## src/rtl/grid_ram_arbiter.sv

```systemverilog
// grid_ram_arbiter: shares the single-port snake grid RAM between the video fetcher and two game masters.
// Build option GRID_RAM_ARBITER_STATS_EN adds a saturating master stall counter on port stall_cnt.
`timescale 1ns/1ps
module grid_ram_arbiter #(
    parameter int ADDR_W = 11,
    parameter int DATA_W = 4
) (
    input  logic              clk,
    input  logic              reset,
    input  logic              vid_req,
    input  logic [ADDR_W-1:0] vid_addr,
    output logic [DATA_W-1:0] vid_rdata,
    output logic              vid_rvalid,
    input  logic              m0_req,
    input  logic              m0_we,
    input  logic [ADDR_W-1:0] m0_addr,
    input  logic [DATA_W-1:0] m0_wdata,
    output logic              m0_gnt,
    output logic [DATA_W-1:0] m0_rdata,
    output logic              m0_rvalid,
    input  logic              m1_req,
    input  logic              m1_we,
    input  logic [ADDR_W-1:0] m1_addr,
    input  logic [DATA_W-1:0] m1_wdata,
    output logic              m1_gnt,
    output logic [DATA_W-1:0] m1_rdata,
    output logic              m1_rvalid,
`ifdef GRID_RAM_ARBITER_STATS_EN
    output logic [15:0]       stall_cnt,
`endif
    output logic              ram_en,
    output logic              ram_we,
    output logic [ADDR_W-1:0] ram_addr,
    output logic [DATA_W-1:0] ram_wdata,
    input  logic [DATA_W-1:0] ram_rdata
);

    localparam logic [1:0] OWN_VID = 2'd0;
    localparam logic [1:0] OWN_M0  = 2'd1;
    localparam logic [1:0] OWN_M1  = 2'd2;

    logic       last_m1;    // 1 when m1 took the most recent master grant
    logic       m0_win;
    logic       m1_win;
    logic       any_gnt;
    logic       s1_valid;
    logic       s1_read;
    logic [1:0] s1_owner;
    logic       s2_valid;
    logic       s2_read;
    logic [1:0] s2_owner;

    always_comb begin
        m0_win = m0_req && (!m1_req || last_m1);
        m1_win = m1_req && (!m0_req || !last_m1);
    end

    assign m0_gnt  = !reset && !vid_req && m0_win;
    assign m1_gnt  = !reset && !vid_req && m1_win;
    assign any_gnt = vid_req || m0_gnt || m1_gnt;

    always_ff @(posedge clk) begin
        if (reset) begin
            ram_en    <= 1'b0;
            ram_we    <= 1'b0;
            ram_addr  <= '0;
            ram_wdata <= '0;
            last_m1   <= 1'b1;
            s1_valid  <= 1'b0;
            s1_read   <= 1'b0;
            s1_owner  <= OWN_VID;
            s2_valid  <= 1'b0;
            s2_read   <= 1'b0;
            s2_owner  <= OWN_VID;
        end else begin
            ram_en   <= any_gnt;
            ram_we   <= (m0_gnt && m0_we) || (m1_gnt && m1_we);
            s1_valid <= any_gnt;
            // address and write data hold their last values on idle cycles
            if (vid_req) begin
                ram_addr <= vid_addr;
                s1_owner <= OWN_VID;
                s1_read  <= 1'b1;
            end else if (m0_gnt) begin
                ram_addr  <= m0_addr;
                ram_wdata <= m0_wdata;
                s1_owner  <= OWN_M0;
                s1_read   <= !m0_we;
                last_m1   <= 1'b0;
            end else if (m1_gnt) begin
                ram_addr  <= m1_addr;
                ram_wdata <= m1_wdata;
                s1_owner  <= OWN_M1;
                s1_read   <= !m1_we;
                last_m1   <= 1'b1;
            end
            s2_valid <= s1_valid;
            s2_read  <= s1_read;
            s2_owner <= s1_owner;
        end
    end

    assign vid_rdata  = ram_rdata;
    assign m0_rdata   = ram_rdata;
    assign m1_rdata   = ram_rdata;
    assign vid_rvalid = s2_valid && s2_read && (s2_owner == OWN_VID);
    assign m0_rvalid  = s2_valid && s2_read && (s2_owner == OWN_M0);
    assign m1_rvalid  = s2_valid && s2_read && (s2_owner == OWN_M1);

`ifdef GRID_RAM_ARBITER_STATS_EN
    always_ff @(posedge clk) begin
        if (reset) begin
            stall_cnt <= '0;
        end else if (((m0_req && !m0_gnt) || (m1_req && !m1_gnt)) && (stall_cnt != 16'hFFFF)) begin
            stall_cnt <= stall_cnt + 16'd1;
        end
    end
`endif

endmodule

```

## config.mk

```make
export PLATFORM = ihp-sg13g2
export DESIGN_NAME = grid_ram_arbiter
export DESIGN_NICKNAME = d
export VERILOG_FILES = /design/src/rtl/grid_ram_arbiter.sv
export SDC_FILE = /design/constraint.sdc
export NUM_CORES = 1
export LEC_CHECK = 0
export ABC_AREA = 1
export BUFFER_PORTS_ARGS = -buffer_cell sg13g2_buf_2
export CORE_AREA = 35 35 115 118
export CTS_BUF_LIST = sg13g2_buf_4 sg13g2_buf_8
export DETAILED_ROUTE_END_ITERATION = 12
export DIE_AREA = 0 0 150 153
export GPL_TIMING_DRIVEN = 0
export PLACE_DENSITY = 0.81
export SYNTH_ARGS = -nofsm -noshare
export SYNTH_HDL_FRONTEND = slang
export SYNTH_SLANG_ARGS = --single-unit
```

## constraint.sdc

```tcl
create_clock -name clk -period 1.95 [get_ports clk]
set_input_delay 0.585 -clock clk [delete_from_list [all_inputs] [get_ports clk]]
set_output_delay 0.585 -clock clk [all_outputs]
set_load 0.02 [all_outputs]
```

; After elaboration in Yosys (flattened, before gate mapping)
; Index checks and enable logic that the tools add are counted.
[totals]
out_inout_bits = 34
word_cells = 55
inputBits = 52
reg_bits = 25
[op_classes]
n_eq_ne = 2
n_mux = 12
n_bitwise = 1
n_reduce_logical = 29
[op_table]
columns = cell, n
row1 = $mux 11, 3
row2 = $logic_and 1x1->1, 11
row3 = $mux 4, 2
row4 = $logic_not 1->1, 7
row5 = $mux 1, 7
row6 = $logic_or 1x1->1, 5
row7 = $reduce_bool 3->1, 1
row8 = $reduce_or 3->1, 1
row9 = $eq 2x1->1 const B, 1
row10 = $eq 2x2->1 const B, 1
row11 = $logic_not 2->1, 1
row12 = $reduce_and 2->1, 1
row13 = $reduce_bool 2->1, 1
row14 = $reduce_or 2->1, 1
row15 = $not 1->1, 1

; Longest topological paths before layout
; Gate-level depths: netlist of the first run.
[logic_depth]
depth_word = 7
mapped_depth = 10
depth_no_buf = 8

; Worst setup path before layout of the first run
; Ideal clock, no wire load.
[synth_path]
path_kind = input-to-output
from = in vid_req
to = out m1_gnt
t_arrival_ns = 1.112
path_buffers = 3
path_stages = 6
slack_ns = 0.253
required_time_ns = 1.365
cell_sequence = nor2_2 -> buf_8 -> nand3_1 -> buf_4 -> buf_8 -> inv_1
[synth_between]
elab_chain_len = 3
[synth_rtl]
columns = element, line
row1 = from (decl), 10  ; input logic vid_req,
row2 = $logic_not 1->1, 59  ; assign m1_gnt = !reset && !vid_req && m1_win;
row3 = $logic_and 1x1->1 (2 in a row), 59
row4 = to (decl), 25  ; output logic m1_gnt,
; No other way between the ends.

; Worst setup path after layout of the first run
[layout_path]
from = in reset
to = out m0_gnt
[layout_between]
elab_chain_len = 3
[layout_rtl]
columns = element, line
row1 = from (decl), 9  ; input logic reset,
row2 = $logic_not 1->1, 58  ; assign m0_gnt = !reset && !vid_req && m0_win;
row3 = $logic_and 1x1->1 (2 in a row), 58
row4 = to (decl), 18  ; output logic m0_gnt,
; No other way between the ends.

==> run_results.csv, run 1 <==
group,metric,value,unit
power_and_ir_drop,p_seq_share,60.4,%
power_and_ir_drop,comb_power_share,21.9,%
global_routing,grt_pass1_vias,1900,
power_and_ir_drop,power.switching,0.271,mW
synthesis,synth_area,0.00306,mm²
global_routing,antenna_found_initial,0,
synthesis,synth.distinct_cells,20,
synthesis,syn_inst,252,
final_layout,seq_area,0.00122,mm²
clocking,clk_path_buf_depth,2,
timing,min_period_over_period,100,%
timing,worstMarginPinSlew,221,ps
clocking,insertion_delay,190,ps
place,dp_hpwl,8.40,mm
synthesis,yosysMostFrequentCell,"nand2_1",
synthesis,synth-main-ff-cell,"dfrbpq_1",
critical_path,cpPeakStageDelay,100,ps
timing,whs,283,ps
die,die_area,0.0230,mm²
timing,slew_headroom,91.2,%
critical_path,crit_family,"buffers and inverters",
clocking,root_buffer,"buf_4",
detailed_routing,wl,10.3,mm
synthesis,synth.top_cells.by_count,"49 x nand2_1, 36 x inv_1, 29 x nand3_1",
detailed_routing,dr.first_iter.drc_count,113,
place,io_buffers,81,
power_and_ir_drop,ir_worst_vdd,4160,µV
clocking,cts_tree,"done",
power_and_ir_drop,internal_power,0.954,mW
final_layout,antenna_cells,0,
timing,setup_ws,-0.219,ps
detailed_routing,vias,1973,
critical_path,worst-path-buf-inv,8,
global_routing,use_metal3,10.4,%
global_routing,grt_usage,5.83,%
timing,rsz0062_at_grt,"true",
detailed_routing,drtPass1Iterations,4,
detailed_routing,viasPerCell,4.96,
timing,drv_fanout,0,
timing,maxSlewViolCount,0,
flow_run,maxCapViolCount,0,
timing,min_period,1950,ps
critical_path,setup.worst_path.class,"primary input to primary output",
final_layout,utilization,71.3,%
final_layout,final_net_count,449,
clocking,holdBufCountCts,0,
critical_path,cp-start-kind,"primary input",
die,die_height,153,µm
timing,clock.fmax,0.513,GHz
detailed_routing,drc,0,
timing,setup_viol,1,
global_routing,grtUsagemetal2,13.2,%
synthesis,synth_area_leaders,"dfrbpq_1 40%, nand2_1 12%, nand3_1 8.6%",
power_and_ir_drop,power.share.clock,17.7,%
worst_hold_path,hold_path_class,"flip-flop to flip-flop",
critical_path,cp_data_required_time,1360,ps
synthesis,synth_sequential_area_ratio,40.1,%
status,status,"finished, violations left",
clocking,cts_made_buffers,5,
detailed_routing,wl_per_cell,25.9,µm
final_layout,multi_input_area,0.00141,mm²
global_routing,grt_start_max_net_pins,9,
clocking,clk_pin_slew,50,ps
synthesis,synth_top_cell_area_share,40.1,%
power_and_ir_drop,power.share.switching,22.1,%
synthesis,avgSynthCellArea,12.1,µm²
critical_path,cp_common_cell,"buf_8",
die,initial_utilization,48.3,%
die,row_count,21,
final_layout,area_growth,47.5,%
final_layout,n_fill_cell,326,
die,ioPinCount,86,
global_routing,grt.overflow.total,0,
final_layout,layout-drive-gt1-share,29.1,%
clocking,htreeDepth,2,
die,die_w,150,µm
critical_path,critPathMaxFanout,8,
synthesis,synth.largest_area_cell,"dfrbpq_1",
power_and_ir_drop,power.density,272,mW/mm²
critical_path,cpMaxStageDelayCell,"buf_2",
critical_path,crit_arrival,1370,ps
place,gp_congestion,0.586,
power_and_ir_drop,p_leak,142,nW
critical_path,crit_chain,"buf_2 -> nor2_2 -> buf_1 -> nand3_1 -> buf_2 -> buf_8 -> buf_8 -> buf_8 -> inv_2 -> buf_8",
status,violations,"setup timing",
global_routing,metal4_usage,0,%
die,tapCellCount,0,
synthesis,yosysWarnings,1,
global_routing,grt_busiest_layer,"Metal2",
detailed_routing,ant_nets,0,
clocking,clock-sinks,25,
global_routing,grt_pass1_wl,14.4,mm
die,core,0.00633,mm²
critical_path,end_kind,"primary output",
timing,fin_skew,6.04,ps
synthesis,synth-seq-cells,25,
timing,finalHoldViolCount,0,
-- path summary, 6_finish.rpt --
check        cells past startpoint           to  slack, ps     start
max                             10       m0_gnt       -0.2     reset
min                              1     s2_valid        280  s1_valid
max reg2reg                     15  ram_addr[1]        430   last_m1
min reg2reg                      1     s2_valid        280  s1_valid
-- worst reg2reg max path: stages (launching register included) --
cell,delay (ps)
dfrbpq_1,210
nand2_1,90
nand3_1,90
buf_2,90
buf_1,60
buf_1,60
buf_1,60
buf_1,70
buf_1,70
buf_1,70
buf_1,70
nand3_1,170
buf_8,150
nand2_1,50
nor2_2,40
nor2_1,50
-- power groups by stage --
stage	registers, mW	logic (mW)	clock network [mW]
floorplan	0.762	0.119	0
global placement	0.748	0.222	0
detailed placement	0.750	0.236	0
CTS	0.740	0.255	0.220
global route	0.742	0.292	0.238
finish	0.740	0.268	0.217
-- sequential cells by signal, indices dropped and copies added, names as in the netlist --
| name | count |
|---|---|
| last_m1 | 1 |
| ram_addr | 11 |
| ram_wdata | 4 |
| ram_we | 1 |
| s1_owner | 2 |
| s1_read | 1 |
| s1_valid | 1 |
| s2_owner | 2 |
| s2_read | 1 |
| s2_valid | 1 |
-- area by class of cell --
| type | instances | area share (%) |
|---|---|---|
| sequential | 25 | 27.2 |
| inverter | 36 | 4.51 |
| multi-input combinational | 163 | 31.4 |
| buffer | 25 | 5.15 |
| tie | 25 | 4.03 |
| clock buffer | 5 | 1.61 |
| clock inverter | 3 | 0.362 |
| timing repair buffer | 116 | 25.8 |
-- cell usage in the layout (no fill, tap or decap), drive strengths merged --
master,synthesis,routed
inv,36,39
nand2b,15,15
a21o,1,1
nor2,28,28
buf,27,146
nand3,29,29
nand4,11,11
dfrbpq,25,25
o21ai,2,2
tiehi,1,25
and2,1,1
nor4,2,2
nand2,51,51
nor2b,16,16
a21oi,7,7
-- repair_timing --
item | CTS | global route
setup endpoints to repair | 2 | 14
resized for setup | 25 | 18
endpoints found under the hold margin | 0 | 0
pin swaps | 7 | 5
setup buffers | 17 | 7
gates cloned | 0 | 0
-- stage by stage --
stage / instance area, µm² / setup TNS [ps] / setup slack (ps) / power (mW) / std cells
CTS: 4440 / -194 / -36.0 / 1.21 / 395
global placement: 3960 / 0 / 1.71 / 0.970 / 357
global route: 4510 / -120 / -43.1 / 1.27 / 398
finish: 4510 / -0.219 / -0.219 / 1.23 / 398
detailed placement: 4070 / -1260 / -542 / 0.986 / 372
floorplan: 3230 / 0 / 253 / 0.881 / 276
-- logic make-up (layout without fill, tap and decap cells) --
logic type	Yosys count	count (layout)	share of synthesized area, %
and+or+nand+nor	153	153	41.9
buffers and inverters	63	185	14.7
DFF	25	25	40.1
AOI/OAI and AO/OA	10	10	3.09
other	1	25	0.238
-- layer usage --
layer	routed length (µm)	up-vias
Metal3	5140	85
Metal1	-	1057
Metal2	4700	831
Metal4	477	0
Metal5	0	-
Note: power is estimated with default switching activity, not from simulation.
==> run 2, diff against run 1 <==
- CELL_PAD_IN_SITES_DETAIL_PLACEMENT: default -> 0
- CELL_PAD_IN_SITES_GLOBAL_PLACEMENT: default -> 1
- CORE_AREA: 35 35 115 118 -> 35 35 104 158
- DIE_AREA: 0 0 150 153 -> 0 0 139 193
- PLACE_DENSITY: 0.81 -> default
- PLACE_DENSITY_LB_ADDON: default -> 0.1
==> run 2 against run 1 <==
- the run now ends clean
- combinational power up 2%
- global-route usage down 0.47 points
- worst setup slack better by 30 ps
- power grew 0.63%
- critical endpoint unchanged
- via count shrank 1.9%
- utilization decreased by 15 points
- critical path depth is the same
- count of clock-buffer cells in the layout is the same
- cell count fell by 0.50%
- sequential power barely moved
- sequential share of layout area decreased by 0.35 points
- non-clock buffer count down 2
==> run_results.csv, run 2 (synthesized netlist as in run 1, its figures left out) <==
group,metric,value,unit
status,status,"completed",
clocking,insertion_delay,200,ps
power_and_ir_drop,ir_worst_vdd,2480,µV
detailed_routing,wl,10.7,mm
worst_hold_path,whs_path_depth,1,
power_and_ir_drop,internal_power,0.958,mW
place,dp_cells,372,
timing,clock.fmax,0.521,GHz
timing,worstMarginPinSlew,217,ps
detailed_routing,viasPerCell,4.89,
timing,drv_fanout,0,
worst_hold_path,hold_end,"s2_owner[0]",
critical_path,critPathMaxFanout,8,
place,dp_hpwl,8.79,mm
detailed_routing,drtPass1Iterations,4,
critical_path,cp-start-kind,"primary input",
critical_path,setup.worst_path.class,"primary input to primary output",
critical_path,cp_data_required_time,1360,ps
timing,maxSlewViolCount,0,
detailed_routing,vias,1936,
clocking,clk_pin_slew,50,ps
final_layout,final_cells,396,
global_routing,antenna_found_initial,0,
power_and_ir_drop,power.share.switching,22.3,%
clocking,clock-sinks,25,
power_and_ir_drop,power.switching,0.274,mW
place,gp_congestion,0.523,
timing,fin_tns_setup,0,ps
timing,min_period_over_period,98.4,%
final_layout,final_net_count,447,
critical_path,r2r_start,"last_m1",
detailed_routing,ant_nets,0,
final_layout,fin_area,0.00457,mm²
power_and_ir_drop,fin_total_pwr,1.23,mW
die,ioPinCount,86,
critical_path,crit_chain,"buf_8 -> nor2_2 -> buf_1 -> nand3_1 -> buf_2 -> buf_8 -> buf_8 -> buf_16 -> inv_2 -> buf_8",
global_routing,grt_pass1_wl,15.0,mm
die,core,0.00804,mm²
global_routing,grt.overflow.total,0,
critical_path,cpPeakStageDelay,100,ps
die,die_w,139,µm
die,row_count,31,
timing,setup_viol,0,
detailed_routing,dr.first_iter.drc_count,96,
worst_hold_path,min-delay-start,"s1_owner[0]",
place,io_buffers,81,
detailed_routing,wl_per_cell,26.9,µm
global_routing,grt_pass1_vias,1927,
critical_path,r2r_end,"ram_addr[6]",
final_layout,antenna_cells,0,
final_layout,largest_reg_flops,11,
worst_hold_path,hold_path_class,"flip-flop to flip-flop",
die,die_area,0.0268,mm²
final_layout,regMostFlops,"ram_addr",
critical_path,r2r_cells,15,
clocking,root_buffer,"buf_4",
power_and_ir_drop,p_seq_share,60.0,%
power_and_ir_drop,p_leak,235,nW
die,initial_utilization,38.0,%
global_routing,grt_usage,5.36,%
die,die_height,193,µm
clocking,cts_made_buffers,5,
critical_path,crit_arrival,1330,ps
timing,slew_headroom,91.3,%
final_layout,layout-drive-gt1-share,30.8,%
clocking,cts_tree,"done",
timing,fin_skew,5.78,ps
final_layout,n_fill_cell,511,
timing,finalHoldViolCount,0,
timing,rsz0062_at_grt,"false",
die,tapCellCount,0,
critical_path,reg2reg_slack,460,ps
final_layout,reg_top3,"ram_addr x11, ram_wdata x4",
critical_path,cpMaxStageDelayCell,"buf_1",
power_and_ir_drop,comb_power_share,22.2,%
critical_path,cp_common_cell,"buf_8",
power_and_ir_drop,power.share.clock,17.8,%
final_layout,final_common_cell,"buf_2",
timing,whs,279,ps
timing,min_period,1920,ps
global_routing,grt_start_max_net_pins,9,
final_layout,layout_common_cells,"80 x buf_2, 45 x buf_1, 40 x nand2_1",
power_and_ir_drop,power.density,270,mW/mm²
detailed_routing,drc,0,
critical_path,end_kind,"primary output",
clocking,htreeDepth,2,
final_layout,area_growth,49.4,%
flow_run,maxCapViolCount,0,
clocking,clk_path_buf_depth,2,
place,place_area,0.00407,mm²
[run 2: cell count changes in the layout (fill, tap and decap cells not counted), sizes merged]
cell  before  now
buf      146  144
[run 2: worst max-delay path by stage]
stage	end	startpoint	depth (start not counted)
after floorplan	m1_gnt	vid_req	6
after global placement	m0_gnt	vid_req	7
after detailed placement	m1_gnt	vid_req	11
after CTS	ram_addr[8]	reset	22
after global routing	m0_gnt	vid_req	10
final	m0_gnt	vid_req	10
[run 2: critical path: cells and delay by family]
kind	cells	cell delay [ps]
buf+inv	8	610
simple gates	2	150
[run 2: metrics by stage]
stage | utilization, % | setup slack, ps
2_1_floorplan | - | 253
3_3_place_gp | 49.3 | -33.8
3_5_place_dp | 50.6 | -614
4_1_cts | 55.9 | -26.9
5_1_grt | 56.8 | 2.20
6_report | 56.8 | 30.3
[run 2: area by class of cell]
| type | instances | area, µm² | area share [%] |
|---|---|---|---|
| Multi-Input combinational cell | 163 | 1440 | 31.5 |
| Sequential cell | 25 | 1220 | 26.8 |
| Timing Repair Buffer | 115 | 1200 | 26.4 |
| Buffer | 24 | 218 | 4.77 |
| Inverter | 36 | 210 | 4.61 |
| Tie cell | 25 | 181 | 3.97 |
| Clock buffer | 5 | 72.6 | 1.59 |
| Clock inverter | 3 | 16.3 | 0.358 |
[run 2: what timing repair did]
action                     in CTS  in global routing
setup endpoints to repair       2                 14
resized for setup              35                 21
hold buffers                    0                  0
setup buffers                  18                  6
pin swaps                       6                 10
[run 2: metal layers]
layer | share of wire [%] | routed length (µm) | vias to the layer above | GRT usage, %
Metal1 | - | - | 1051 | -
Metal5 | 0 | 0 | - | 0
Metal4 | 2.9 | 308 | 0 | 0.134
Metal2 | 56 | 5990 | 842 | 14.2
Metal3 | 41 | 4360 | 43 | 7.82
[run 2: power by group through the flow]
| stage | clock (mW) | sequential [mW] | combinational, mW |
|---|---|---|---|
| 2_1_floorplan | 0 | 0.762 | 0.119 |
| 3_3_place_gp | 0 | 0.749 | 0.230 |
| 3_5_place_dp | 0 | 0.750 | 0.240 |
| 4_1_cts | 0.225 | 0.740 | 0.265 |
| 5_1_grt | 0.243 | 0.741 | 0.301 |
| 6_report | 0.220 | 0.740 | 0.273 |
